===== src/rtl/nibble_sample_assembler.sv =====
// nibble_sample_assembler: packs nibble strobes MSB-first into samples, queues them in an FWFT FIFO
module nibble_sample_assembler #(
  parameter int NIB_WIDTH       = 4,
  parameter int NIBS_PER_SAMPLE = 4,
  parameter int FIFO_DEPTH      = 8,
  parameter int TIMEOUT_CYCLES  = 50000
) (
  input  logic                                 clk,
  input  logic                                 reset,
  input  logic [NIB_WIDTH-1:0]                 nib_data,
  input  logic                                 nib_valid,
  output logic [NIB_WIDTH*NIBS_PER_SAMPLE-1:0] sample_data,
  output logic                                 sample_valid,
  input  logic                                 sample_ready,
  output logic [$clog2(FIFO_DEPTH):0]          fifo_level,
  output logic                                 overflow,
  input  logic                                 clear_overflow,
  output logic                                 resync
);
  localparam int SW = NIB_WIDTH * NIBS_PER_SAMPLE;
  localparam int AW = $clog2(FIFO_DEPTH);
  localparam int CW = $clog2(NIBS_PER_SAMPLE);
  localparam int GW = $clog2(TIMEOUT_CYCLES + 1);
  localparam logic [AW:0] FULL_LVL = (AW+1)'(FIFO_DEPTH);
  logic [SW-1:0] shift_q, shift_d, word;
  logic [CW-1:0] nib_cnt_q, nib_cnt_d;
  logic [GW-1:0] gap_q, gap_d;
  logic          resync_q, resync_d;
  logic [AW:0]   wr_q, wr_d, rd_q, rd_d, level;
  logic          ovf_q, ovf_d;
  logic [SW-1:0] mem [FIFO_DEPTH];
  logic          last, push, expire, empty, full, pop, wr_en, drop;
  assign word   = {shift_q[SW-NIB_WIDTH-1:0], nib_data};
  assign last   = nib_cnt_q == CW'(NIBS_PER_SAMPLE - 1);
  assign push   = nib_valid && last;
  // A nibble arriving on the expiry edge takes precedence over the timeout.
  assign expire = !nib_valid && nib_cnt_q != '0 && gap_q == GW'(TIMEOUT_CYCLES - 1);
  assign level  = wr_q - rd_q;
  assign empty  = wr_q == rd_q;
  assign full   = level == FULL_LVL;
  assign pop    = !empty && sample_ready;
  assign wr_en  = push && (!full || pop);
  assign drop   = push && full && !pop;
  always_comb begin
    shift_d   = nib_valid ? word : shift_q;
    nib_cnt_d = nib_valid ? (last ? '0 : nib_cnt_q + CW'(1)) : (expire ? '0 : nib_cnt_q);
    gap_d     = nib_valid ? '0 : (gap_q == GW'(TIMEOUT_CYCLES) ? gap_q : gap_q + GW'(1));
    resync_d  = expire;
    wr_d      = wr_q + (AW+1)'(wr_en);
    rd_d      = rd_q + (AW+1)'(pop);
    ovf_d     = drop || (ovf_q && !clear_overflow);
  end
  always_ff @(posedge clk or posedge reset) begin
    if (reset) begin
      shift_q   <= '0;
      nib_cnt_q <= '0;
      gap_q     <= '0;
      resync_q  <= 1'b0;
      wr_q      <= '0;
      rd_q      <= '0;
      ovf_q     <= 1'b0;
    end else begin
      shift_q   <= shift_d;
      nib_cnt_q <= nib_cnt_d;
      gap_q     <= gap_d;
      resync_q  <= resync_d;
      wr_q      <= wr_d;
      rd_q      <= rd_d;
      ovf_q     <= ovf_d;
    end
  end
  // Storage needs no reset: emptiness is tracked by the pointers alone.
  always_ff @(posedge clk) begin
    if (wr_en) mem[wr_q[AW-1:0]] <= word;
  end
  assign sample_data  = empty ? '0 : mem[rd_q[AW-1:0]];
  assign sample_valid = !empty;
  assign fifo_level   = level;
  assign overflow     = ovf_q;
  assign resync       = resync_q;
endmodule


===== config.mk =====
export PLATFORM = ihp-sg13g2
export DESIGN_NAME = nibble_sample_assembler
export DESIGN_NICKNAME = d
export VERILOG_FILES = /design/src/rtl/nibble_sample_assembler.sv
export SDC_FILE = /design/constraint.sdc
export NUM_CORES = 1
export LEC_CHECK = 0
export BUFFER_PORTS_ARGS = -buffer_cell sg13g2_buf_1
export CAP_MARGIN = 0
export CORE_MARGIN = 20
export CORE_UTILIZATION = 45
export DETAILED_ROUTE_END_ITERATION = 12
export GPL_TIMING_DRIVEN = 0
export PLACE_DENSITY_LB_ADDON = 0.08
export SLEW_MARGIN = 20
export SYNTH_ARGS = -nofsm -noshare
export SYNTH_HDL_FRONTEND = slang
export SYNTH_SLANG_ARGS = --single-unit

===== constraint.sdc =====
create_clock -name clk -period 2.25 [get_ports clk]
set_clock_uncertainty 0.1 [all_clocks]
set_input_delay 0.3375 -clock clk [delete_from_list [all_inputs] [get_ports clk]]
set_output_delay 0.3375 -clock clk [all_outputs]
set_load 0.1 [all_outputs]

# Word-level counts from Yosys, hierarchy flattened
# Memories as Yosys holds them, arrays and structs flattened.
# Cells that the tools add are included.
[totals]
register_bits = 40
latch_bits = 0
mem_bits_rw = 128
mem_bits_ro = 0
elab_cells = 44
memories = 1
[memory_table]
columns = ["name", "depth", "width", "rd", "rd_clocked_by_memory_dff", "write_ports", "line", "rtl"]
rows = [
  ["mem", 8, 16, 1, 0, 1, "31", "logic [SW-1:0] mem [FIFO_DEPTH];"],
]
[classes]
addsub = 5
n_mul = 0
n_div = 0
n_lt_le_gt_ge = 0
eq_ne = 6
n_shift = 0
n_mux = 8
bitwise_logic = 0
n_reduce_logical = 17
[ops]
columns = ["op", "n"]
rows = [
  ["16-bit 2-to-1 mux", 3],
  ["16-bit == test (second input constant)", 2],
  ["16-bit by 1-bit adder with 16-bit output (second input constant)", 1],
  ["4-bit by 1-bit adder with 4-bit output", 2],
  ["1-bit logical AND", 8],
  ["2-bit 2-to-1 mux", 3],
  ["1-bit logical NOT", 5],
  ["4-bit == test", 1],
  ["4-bit == test (second input constant)", 1],
  ["2-bit nonzero test", 2],
  ["4-bit subtractor", 1],
  ["2-bit by 1-bit adder with 2-bit output (second input constant)", 1],
  ["2-bit == test (second input constant)", 1],
  ["1-bit logical OR", 2],
  ["1-bit 2-to-1 mux", 2],
  ["2-bit inequality test (second input constant)", 1],
]

# Depth between registers and ports, before layout
# Gate-level depths: netlist of the first run.
[logic_depth]
ltp_word = 7
mapped_depth = 11
ltp_nobuf = 6

# Least setup slack after synthesis of the first run
# Ideal clock, no wire load.
[synth_timing]
path_kind = "register to output"
from = "register rd_q[0]"
to = "output sample_data[10]"
t_arrival_ns = 2.068
required_time_ns = 1.812
setup_slack_ns = -0.255
path_stages_with_launch = 7
n_path_buf = 2
path_cell_list = "dfrbpq_1 buf_16 xor2_1 nand2b_1 nor2_1 buf_1 a21oi_1"
[synth_via]
elab_chain_len = 2
[synth_lines]
columns = ["item", "line", "rtl"]
rows = [
  ["start, declared", "29", "logic [AW:0] wr_q, wr_d, rd_q, rd_d, level;"],
  ["start signal, assigned", "68", "rd_q <= rd_d;"],
  ["memory read 8 x 16 bit / 4-bit == test (equally long branches)", "--", ""],
  ["16-bit 2-to-1 mux *", "76", "assign sample_data = empty ? '0 : mem[rd_q[AW-1:0]];"],
  ["end, declared", "12", "output logic [NIB_WIDTH*NIBS_PER_SAMPLE-1:0] sample_data,"],
]
# Every way passes the cells marked *; elsewhere a longest branch is shown, timed or not.

# Worst setup path after layout of the first run
[layout_timing]
from = "register rd_q[0]"
to = "output sample_data[11]"
# The elaborated chain is that of the path after synthesis.

==> results of run 1 <==
==> kinds of logic after synthesis <==
group / after synthesis / synth area share
multiplexers: 172 / 0.256
flip-flops: 168 / 0.561
AND/OR/NAND/NOR: 112 / 0.0660
buffers and inverters: 70 / 0.0685
AO/OA/AOI/OAI: 32 / 0.0209
XOR/XNOR: 27 / 0.0267
other: 1 / 0.000495
==> power groups by stage <==
stage | Sequential (mW) | Combinational, mW | Clock, mW
2_1_floorplan | 5.73 | 3.31 | 0
4_1_cts | 5.82 | 4.42 | 3.12
5_1_grt | 5.89 | 4.78 | 3.25
6_report | 5.82 | 4.52 | 3.09
3_5_place_dp | 5.85 | 4.12 | 0
3_3_place_gp | 5.81 | 3.94 | 0
==> registers in the layout, indices dropped and copies added (netlist names) <==
name	count
gap_q	16
wr_q	4
overflow	1
mem	128
shift_q	12
resync	1
rd_q	4
nib_cnt_q	2
==> worst paths after layout <==
kind / to / slack (ns)
worst max-delay path: sample_data[11] / 0.08
worst min-delay path: mem[1][3] / 0.07
worst max register to register: mem[1][13] / 0.12
worst min register to register: rd_q[3] / 0.19
max in group asynchronous: gap_q[3] / 0.98
min in group asynchronous: shift_q[5] / 0.26
==> layer usage <==
metal	part of all wire	global-route usage	vias to the layer above
Metal3	0.43	0.125	62
Metal4	0.015	0.000913	0
Metal2	0.55	0.201	2310
Metal1	-	-	2628
Metal5	0	0	-
==> timing repair <==
item,4_1_cts,5_1_grt
gates cloned,0,0
pin swaps,2,3
resized for setup,64,23
hold endpoints to repair,1,0
setup buffers,2,3
setup endpoints to repair,90,76
hold buffers,1,0
==> worst register-to-register path, stage by stage, from the launching register on <==
cell and delay, ns:
dfrbpq_1 0.21, buf_16 0.09, buf_4 0.13, nor2b_2 0.14, buf_8 0.09, o21ai_1 0.06, o21ai_1 0.13, nand4_1 0.20
buf_8 0.13, buf_2 0.11, nand4_1 0.08, buf_8 0.12, buf_16 0.08, buf_4 0.13, mux2_1 0.19
==> layout make-up <==
type / count / area (um^2)
inverter: 14 / 81.6
sequential: 168 / 8230
clock buffer: 49 / 1500
fill: 1598 / 13900
timing repair buffer: 83 / 936
multi-input combinational: 343 / 5460
tie: 128 / 929
buffer: 56 / 929
clock inverter: 8 / 43.5
==> layout by cell type (no fill, tap or decap), types with 2 or more instances in the layout <==
master,n
nor4_1,4
nand4_1,8
a22oi_1,2
buf_8,58
and2_1,5
nor2_1,20
inv_1,21
buf_1,68
buf_2,19
nand2b_1,8
nand2_1,41
and4_1,3
mux2_1,140
or2_1,2
nor3_1,4
nor2b_1,2
buf_16,23
o21ai_1,6
xor2_1,11
a21oi_2,6
dfrbpq_1,168
a21o_1,2
buf_4,18
xnor2_1,16
tiehi,128
a21oi_1,15
mux4_1,32
nand3_1,8
==> metrics by stage <==
| stage | cells | worst slack (ns) | power, mW | utilization | area, um^2 |
|---|---|---|---|---|---|
| 2_1_floorplan | 709 | -0.255 | 9.04 | - | 15600 |
| 3_3_place_gp | 735 | 0.0152 | 9.75 | 0.493 | 15800 |
| 3_5_place_dp | 786 | -0.364 | 9.97 | 0.505 | 16200 |
| 4_1_cts | 846 | -0.00461 | 13.4 | 0.562 | 18000 |
| 5_1_grt | 849 | 0.00102 | 13.9 | 0.567 | 18100 |
| 6_report | 849 | 0.0831 | 13.4 | 0.567 | 18100 |
==> flow_summary_export.csv, run 1 <==
group,metric,value,unit
sta,fmax,461,MHz
cts,cts_buffer_depth,3,
logic_synthesis,avgSynthCellArea,25.2,um^2
logic_synthesis,yosys.cell_count.top_type,"dfrbpq_1",
sta,fin_tns_setup,0,ns
worst_hold_path,worstHoldStart,"nib_data[3]",
worst_setup_path,crit_chain,"buf_16, buf_4, xor2_1, nand2b_1, nor2_2, buf_8, buf_1, buf_8, a21oi_2, buf_8",
worst_setup_path,rr_startpoint,"rd_q[0]",
grt,grt_pass1_wl,42700,um
worst_setup_path,cp_slowest_stage_delay,0.21,ns
worst_setup_path,critical_path.slowest_cell,"dfrbpq_1",
logic_synthesis,synthesis.area,14700,um^2
floorplan,rows,47,
worst_setup_path,path_depth,10,
worst_setup_path,crit_path_start_kind,"flop",
grt,grt_pass1_vias,5503,
logic_synthesis,ys_top_cells_by_area,"dfrbpq_1 (56%), mux2_1 (17%), mux4_1 (8.3%)",
outcome,status,"finished, violations left",
placement,portBuffers,26,
cts,cts_tree,"done",
worst_setup_path,critPathArrivalTime,1.73,ns
sta,min_period,2.17,ns
finish,area_growth,23.5,%
finish,drive_above_1_share,0.152,
route,viasPerCell,5.89,
logic_synthesis,yosysUniqueCellTypes,36,
grt,track_usage,0.0795,
grt,grt-ovfl-total,0,
worst_setup_path,path_class,"flop to primary output",
worst_hold_path,holdPathStages,2,
sta,drv_fanout,1,
worst_setup_path,critPathBufInv,6,
route,drt_wl_total,27800,um
cts,cts_buffers,49,
cts,clkTransAtPathRegs,0.03,ns
worst_setup_path,cp_common_cell,"buf_8",
outcome,violations,"max-fanout violations",
sta,relSlewSlack,0.830,
route,wl_per_cell,32.7,um
floorplan,die_area,48600,um^2
sta,finalHoldViolCount,0,
logic_synthesis,ys_ff_latch,168,
worst_hold_path,hold_path_class,"primary input to flop",
sta,rsz0062_at_grt,"no",
floorplan,start_util,0.459,
power,p_leak,1010,nW
worst_setup_path,end_kind,"primary output",
power,swShare,0.281,
grt,grt_max_degree,17,
run,cap_violations,0,
power,power_density,741,nW/um^2
floorplan,fp.dieW,221,um
sta,worst_slew_pin_slew,0.425,ns
logic_synthesis,synth_top_area_cell,"dfrbpq_1",
worst_setup_path,startpoint,"rd_q[0]",
grt,antenna_found_initial,0,
power,intPower,9.65,mW
power,power_frac_clock,0.230,
route,wl_metal2,15300,um
route,first_pass_iters,4,
route,vias,5000,
power,max-vdd-ir-drop,11.5,mV
route,metal3_length,12100,um
sta,slew_viol_final,0,
finish,finalNetCount,852,
placement,place_hpwl,20700,um
sta,fin_crit_sh,0.963,
cts,root_buffer,"buf_8",
floorplan,nWellTaps,0,
finish,antenna_cells,0,
route,drc,0,
floorplan,die_y,221,um
placement,gp_congestion,0.465,
sta,setup_viol,0,
worst_setup_path,r2r_cells,14,
route,ant_nets,0,
route,drt_iter0_drc,237,
logic_synthesis,synth_warnings,1,
power,combinationalPowerShare,0.337,
logic_synthesis,netlist_top_cells_count,"dfrbpq_1 (168), mux2_1 (140), nand2_1 (41)",
logic_synthesis,yosys.area.top_type_share,0.561,
floorplan,core_area,32000,um^2
cts,cts_sinks,168,
power,p_sw,3.77,mW
worst_setup_path,crit_family,"buffers and inverters",
cts,clk_latency,0.37,ns
logic_synthesis,syn_inst,582,
worst_setup_path,required,1.81,ns
cts,ctsHtreeMaxLevel,5,
floorplan,pin_count,32,
logic_synthesis,synthFlopType,"dfrbpq_1",
route,route.metal4.wl,403,um
logic_synthesis,synth-seq-area-share,0.561,
sta,hold_slack,0.0738,ns
power,seq_power_share,0.433,
worst_setup_path,path_max_fanout,8,
Note: power is estimated with default switching activity, not from simulation.
==> run 2, diff against run 1 <==
--- a/config.mk
+++ b/config.mk
@@ -9,6 +9,7 @@
 export CAP_MARGIN = 0
 export CORE_MARGIN = 20
 export CORE_UTILIZATION = 45
+export CTS_BUF_LIST = sg13g2_buf_4 sg13g2_buf_8
 export DETAILED_ROUTE_END_ITERATION = 12
 export GPL_TIMING_DRIVEN = 0
 export PLACE_DENSITY_LB_ADDON = 0.08
==> run 2 against run 1 <==
  * The run still ends with max-fanout violations unresolved
  * Clock power shrank 19%
  * Total power down 5.2%
  * Hold slack worse by 0.0044 ns
  * Core utilization decreased by 1.3 points
  * Critical path type is now flop to flop
  * Largest power group unchanged
==> flow_summary_export.csv, run 2 (synthesis results as in run 1) <==
group,metric,value,unit
grt,grt-ovfl-total,0,
finish,finalNetCount,850,
cts,ctsHtreeMaxLevel,5,
worst_setup_path,path_class,"flop to flop",
cts,postCtsHoldBufs,0,
finish,final_common_cell,"dfrbpq_1",
route,drt_iter0_drc,216,
power,seq_power_share,0.457,
floorplan,pin_count,32,
cts,cts_buffers,49,
sta,relSlewSlack,0.831,
route,viasPerCell,5.93,
power,p_leak,1020,nW
sta,fmax,461,MHz
placement,dp_cells,786,
placement,portBuffers,26,
floorplan,start_util,0.459,
grt,grt_pass1_wl,42400,um
grt,track_usage,0.0789,
power,intPower,9.07,mW
power,max-vdd-ir-drop,11.4,mV
floorplan,core_area,32000,um^2
cts,clk_latency,0.30,ns
floorplan,die_y,221,um
route,drt_wl_total,27600,um
outcome,status,"finished, violations left",
power,power_density,720,nW/um^2
route,first_pass_iters,4,
sta,slew_viol_final,0,
placement,placed_area,16200,um^2
route,vias,5021,
sta,finalHoldViolCount,0,
power,combinationalPowerShare,0.348,
run,cap_violations,0,
sta,setup_viol,0,
finish,drive_above_1_share,0.149,
placement,gp_congestion,0.465,
sta,min_period,2.17,ns
grt,grt_max_degree,17,
sta,fin_tns_setup,0,ns
sta,drv_fanout,1,
grt,antenna_found_initial,0,
floorplan,rows,47,
power,swShare,0.287,
finish,antenna_cells,0,
cts,root_buffer,"buf_8",
worst_setup_path,critPathArrivalTime,2.25,ns
route,wl_metal2,15000,um
cts,cts_buffer_depth,3,
route,route.metal4.wl,460,um
power,power_frac_clock,0.195,
sta,fin_crit_sh,0.964,
finish,final_cell_mix,"dfrbpq_1 (168), mux2_1 (140), tiehi (128)",
placement,place_hpwl,20700,um
worst_hold_path,hold_path_class,"primary input to flop",
cts,clkTransAtPathRegs,0.03,ns
grt,grt_pass1_vias,5490,
power,p_sw,3.66,mW
worst_setup_path,crit_path_start_kind,"flop",
worst_setup_path,end_kind,"flop",
route,ant_nets,0,
floorplan,fp.dieW,221,um
route,metal3_length,12100,um
sta,worst_slew_pin_slew,0.424,ns
cts,cts_tree,"done",
route,wl_per_cell,32.6,um
outcome,violations,"max-fanout violations",
finish,final_core_util,0.553,
route,drc,0,
floorplan,nWellTaps,0,
cts,cts_sinks,168,
worst_setup_path,required,2.33,ns
finish,area_growth,20.6,%
finish,largest_reg_flops,128,
worst_setup_path,path_max_fanout,8,
finish,finalNonFillerCells,847,
floorplan,die_area,48600,um^2
finish,finalInstanceArea,17700,um^2
-- run 2: cell types whose count changed in the layout (fill, tap and decap cells not counted), sizes merged --
cell	delta
buf	-1
dlygate4sd3	-1
-- run 2: routing by layer --
metal | up-vias | share of wire | GRT usage
Metal1 | 2629 | - | -
Metal2 | 2320 | 0.54 | 0.197
Metal5 | - | 0.00025 | 0
Metal4 | 2 | 0.017 | 0.000731
Metal3 | 70 | 0.44 | 0.125
-- run 2: final timing paths --
check | slack [ns] | end | cells after the start | startpoint
worst max register to register | 0.08 | mem[7][6] | 14 | rd_q[0]
worst max-delay path | 0.08 | mem[7][6] | 14 | rd_q[0]
min in group asynchronous | 0.34 | shift_q[5] | 3 | reset
worst min-delay path | 0.07 | overflow | 2 | clear_overflow
max in group asynchronous | 0.91 | gap_q[4] | 6 | reset
worst min register to register | 0.19 | rd_q[3] | 1 | rd_q[3]
-- run 2: metrics by stage --
step | power (mW) | worst slack (ns) | hold slack (ns)
4_1_cts | 12.7 | -0.00695 | 0.0536
3_3_place_gp | 9.75 | 0.0152 | 0.178
3_5_place_dp | 9.97 | -0.364 | 0.183
2_1_floorplan | 9.04 | -0.255 | 0.166
5_1_grt | 13.2 | -0.0455 | 0.0491
6_report | 12.7 | 0.0820 | 0.0694
-- run 2: area by class of cell --
cell class,instances,area (um^2)
plain buffers,56,929
clock buffers,49,1160
clock inverters,8,43.5
fillers,1635,14300
inverters,14,81.6
multi-input cells,343,5460
flip-flops and latches,168,8230
tie cells,128,929
repair buffers,81,860
-- run 2: power groups by stage --
stage | combinational (mW) | sequential, mW | clock [mW]
2_1_floorplan | 3.31 | 5.73 | 0
3_3_place_gp | 3.94 | 5.81 | 0
3_5_place_dp | 4.12 | 5.85 | 0
4_1_cts | 4.37 | 5.82 | 2.52
5_1_grt | 4.70 | 5.89 | 2.64
6_report | 4.43 | 5.82 | 2.49
-- run 2: repair_timing --
action / 4_1_cts / 5_1_grt
pin swaps: 1 / 3
setup endpoints to repair: 90 / 72
resized for setup: 58 / 19
setup buffers: 1 / 3
-- run 2: worst max-delay path, cell delays in order (launching register included) --
cell,delay [ns]
dfrbpq_1,0.21
buf_16,0.09
buf_4,0.13
nor2b_2,0.14
buf_8,0.09
a22oi_1,0.08
a22oi_1,0.11
nand4_1,0.23
buf_8,0.14
buf_2,0.11
nand4_1,0.09
buf_8,0.12
buf_16,0.08
buf_4,0.13
mux2_1,0.18
==> run 3, diff against run 2 <==
--- a/config.mk
+++ b/config.mk
@@ -11,8 +11,7 @@
 export CORE_UTILIZATION = 45
 export CTS_BUF_LIST = sg13g2_buf_4 sg13g2_buf_8
 export DETAILED_ROUTE_END_ITERATION = 12
-export GPL_TIMING_DRIVEN = 0
-export PLACE_DENSITY_LB_ADDON = 0.08
+export PLACE_DENSITY = 0.69
 export SLEW_MARGIN = 20
 export SYNTH_ARGS = -nofsm -noshare
 export SYNTH_HDL_FRONTEND = slang
==> run 3 against run 2 <==
  * The flow still finishes with violations (max-fanout violations)
  * Wire length decreased by 14%
  * Global-route usage decreased by 1.1 points
  * Non-clock buffer count decreased by 37
  * Sequential power increased by 2%
  * Highest routed layer is now Metal4
  * Worst setup slack improved by 0.044 ns
  * Die area unchanged
  * Hold slack improved by 0.0089 ns
  * Flip-flop and latch count unchanged
==> flow_summary_export.csv, run 3 (synthesis results as in run 1) <==
group,metric,value,unit
sta,relSlewSlack,0.829,
grt,antenna_found_initial,0,
worst_setup_path,rrSetupSlack,0.23,ns
placement,portBuffers,31,
finish,num-fill-cells,1666,
placement,place_hpwl,17500,um
grt,grt_max_degree,17,
sta,fmax,471,MHz
cts,cts_sinks,168,
cts,cts_tree,"done",
finish,drive_above_1_share,0.0975,
sta,rsz0062_at_grt,"no",
worst_setup_path,rr_startpoint,"rd_q[0]",
floorplan,pin_count,32,
grt,grt-ovfl-total,0,
placement,gp_congestion,0.466,
worst_setup_path,crit_chain,"buf_1, buf_2, mux4_1, nand2_1, a21oi_1, buf_8",
worst_hold_path,worstHoldStart,"clear_overflow",
power,power_density,744,nW/um^2
route,metal3_length,10100,um
route,drt_wl_total,23900,um
worst_hold_path,hold_path_class,"primary input to flop",
sta,final.setup.worst_slack,0.126,ns
floorplan,fp.dieW,221,um
power,p_leak,1060,nW
power,max-vdd-ir-drop,10.0,mV
cts,cts_buffer_depth,3,
floorplan,nWellTaps,0,
placement,dp_cells,753,
cts,ctsHtreeMaxLevel,5,
sta,finalHoldViolCount,0,
route,viasPerCell,5.96,
route,drt_iter0_drc,282,
placement,pre_cts_slack,0.231,ns
floorplan,die_area,48600,um^2
placement,placed_area,15700,um^2
outcome,status,"finished, violations left",
worst_setup_path,path_max_fanout,8,
worst_setup_path,crit_path_start_kind,"flop",
sta,hold_slack,0.0783,ns
power,fin_total_pwr,12.6,mW
route,wl_metal2,13000,um
sta,worst_slew_pin_slew,0.429,ns
sta,slew_viol_final,0,
finish,largest_reg_flops,128,
worst_setup_path,critPathArrivalTime,1.69,ns
worst_setup_path,end_kind,"primary output",
cts,cts_buffers,49,
route,route.metal4.wl,738,um
route,vias,4824,
route,drc,0,
worst_setup_path,path_depth,6,
floorplan,start_util,0.459,
route,wl_per_cell,29.5,um
sta,drv_fanout,1,
grt,track_usage,0.0676,
sta,fin_crit_sh,0.944,
worst_setup_path,crit_family,"buffers and inverters",
floorplan,die_y,221,um
finish,antenna_cells,0,
sta,min_period,2.12,ns
route,first_pass_iters,4,
cts,root_buffer,"buf_8",
grt,grt_pass1_vias,5302,
finish,final_cell_mix,"dfrbpq_1 (168), mux2_1 (140), tiehi (128)",
run,cap_violations,0,
worst_setup_path,required,1.81,ns
worst_setup_path,r2r_cells,9,
grt,grt_pass1_wl,37200,um
worst_setup_path,path_class,"flop to primary output",
finish,final_common_cell,"dfrbpq_1",
worst_setup_path,startpoint,"rd_q[2]",
finish,finalInstanceArea,16900,um^2
finish,finalNetCount,813,
worst_setup_path,cp_slowest_stage_delay,0.28,ns
floorplan,core_area,32000,um^2
sta,setup_viol,0,
worst_setup_path,critical_path.slowest_cell,"mux4_1",
floorplan,rows,47,
worst_setup_path,reg2reg_to,"mem[2][13]",
finish,finalNonFillerCells,810,
route,ant_nets,0,
worst_setup_path,critPathBufInv,3,
cts,clk_latency,0.30,ns
cts,clkTransAtPathRegs,0.03,ns
finish,area_growth,15.3,%
outcome,violations,"max-fanout violations",
worst_setup_path,endpoint,"sample_data[8]",
==> run 3: cell types whose count changed in the layout (fill, tap and decap cells not counted), sizes merged <==
cell	change
dlygate4sd1	-1
buf	-36
==> run 3: worst register-to-register path: cells and delay by family (launching register included) <==
| family | cells | stage delay (ns) |
|---|---|---|
| AO/OA/AOI/OAI | 1 | 0.13 |
| flip-flops | 1 | 0.25 |
| buffers and inverters | 3 | 0.48 |
| multiplexers | 1 | 0.19 |
| AND/OR/NAND/NOR | 4 | 0.74 |
==> run 3: layout make-up <==
class                   count  area (um^2)  area share
repair buffers            100         1050      0.0620
clock buffers              49         1160      0.0683
clock inverters             8         43.5     0.00257
inverters                  14         81.6     0.00483
tie cells                 128          929      0.0549
flip-flops and latches    168         8230       0.487
multi-input cells         343         5430       0.321
==> run 3: what timing repair did <==
item                                    4_1_cts  5_1_grt
hold buffers                                  0        0
endpoints found under the setup margin       10        4
hold endpoints to repair                      0        0
gates resized for setup                       3        1
setup buffers                                 0        0
gates cloned                                  0        0
==> run 3: how the worst min path moves through the flow <==
| stage | end | slack, ns | cells after the start |
|---|---|---|---|
| after floorplan | rd_q[3] | 0.17 | 1 |
| after global placement | rd_q[3] | 0.18 | 1 |
| after detailed placement | rd_q[3] | 0.19 | 1 |
| after CTS | overflow | 0.06 | 2 |
| after global routing | overflow | 0.07 | 2 |
| final | overflow | 0.08 | 2 |
==> run 3: per-layer routing <==
layer   vias up  share of wire  GRT usage
Metal5        -              0          0
Metal3      108           0.42      0.105
Metal2     2163           0.55      0.170
Metal1     2553              -          -
Metal4        0          0.031    0.00292
==> run 3: report_power, final <==
group          switching (mW)  internal (mW)
registers               0.440           5.47
logic                    2.23           1.98
clock network           0.866           1.60
total                    3.53           9.05
==> run 3: stage by stage <==
step / TNS, ns / utilization
after CTS: 0 / 0.529
after floorplan: -3.17 / -
after detailed placement: 0 / 0.491
final: 0 / 0.529
after global routing: 0 / 0.529
after global placement: 0 / 0.491
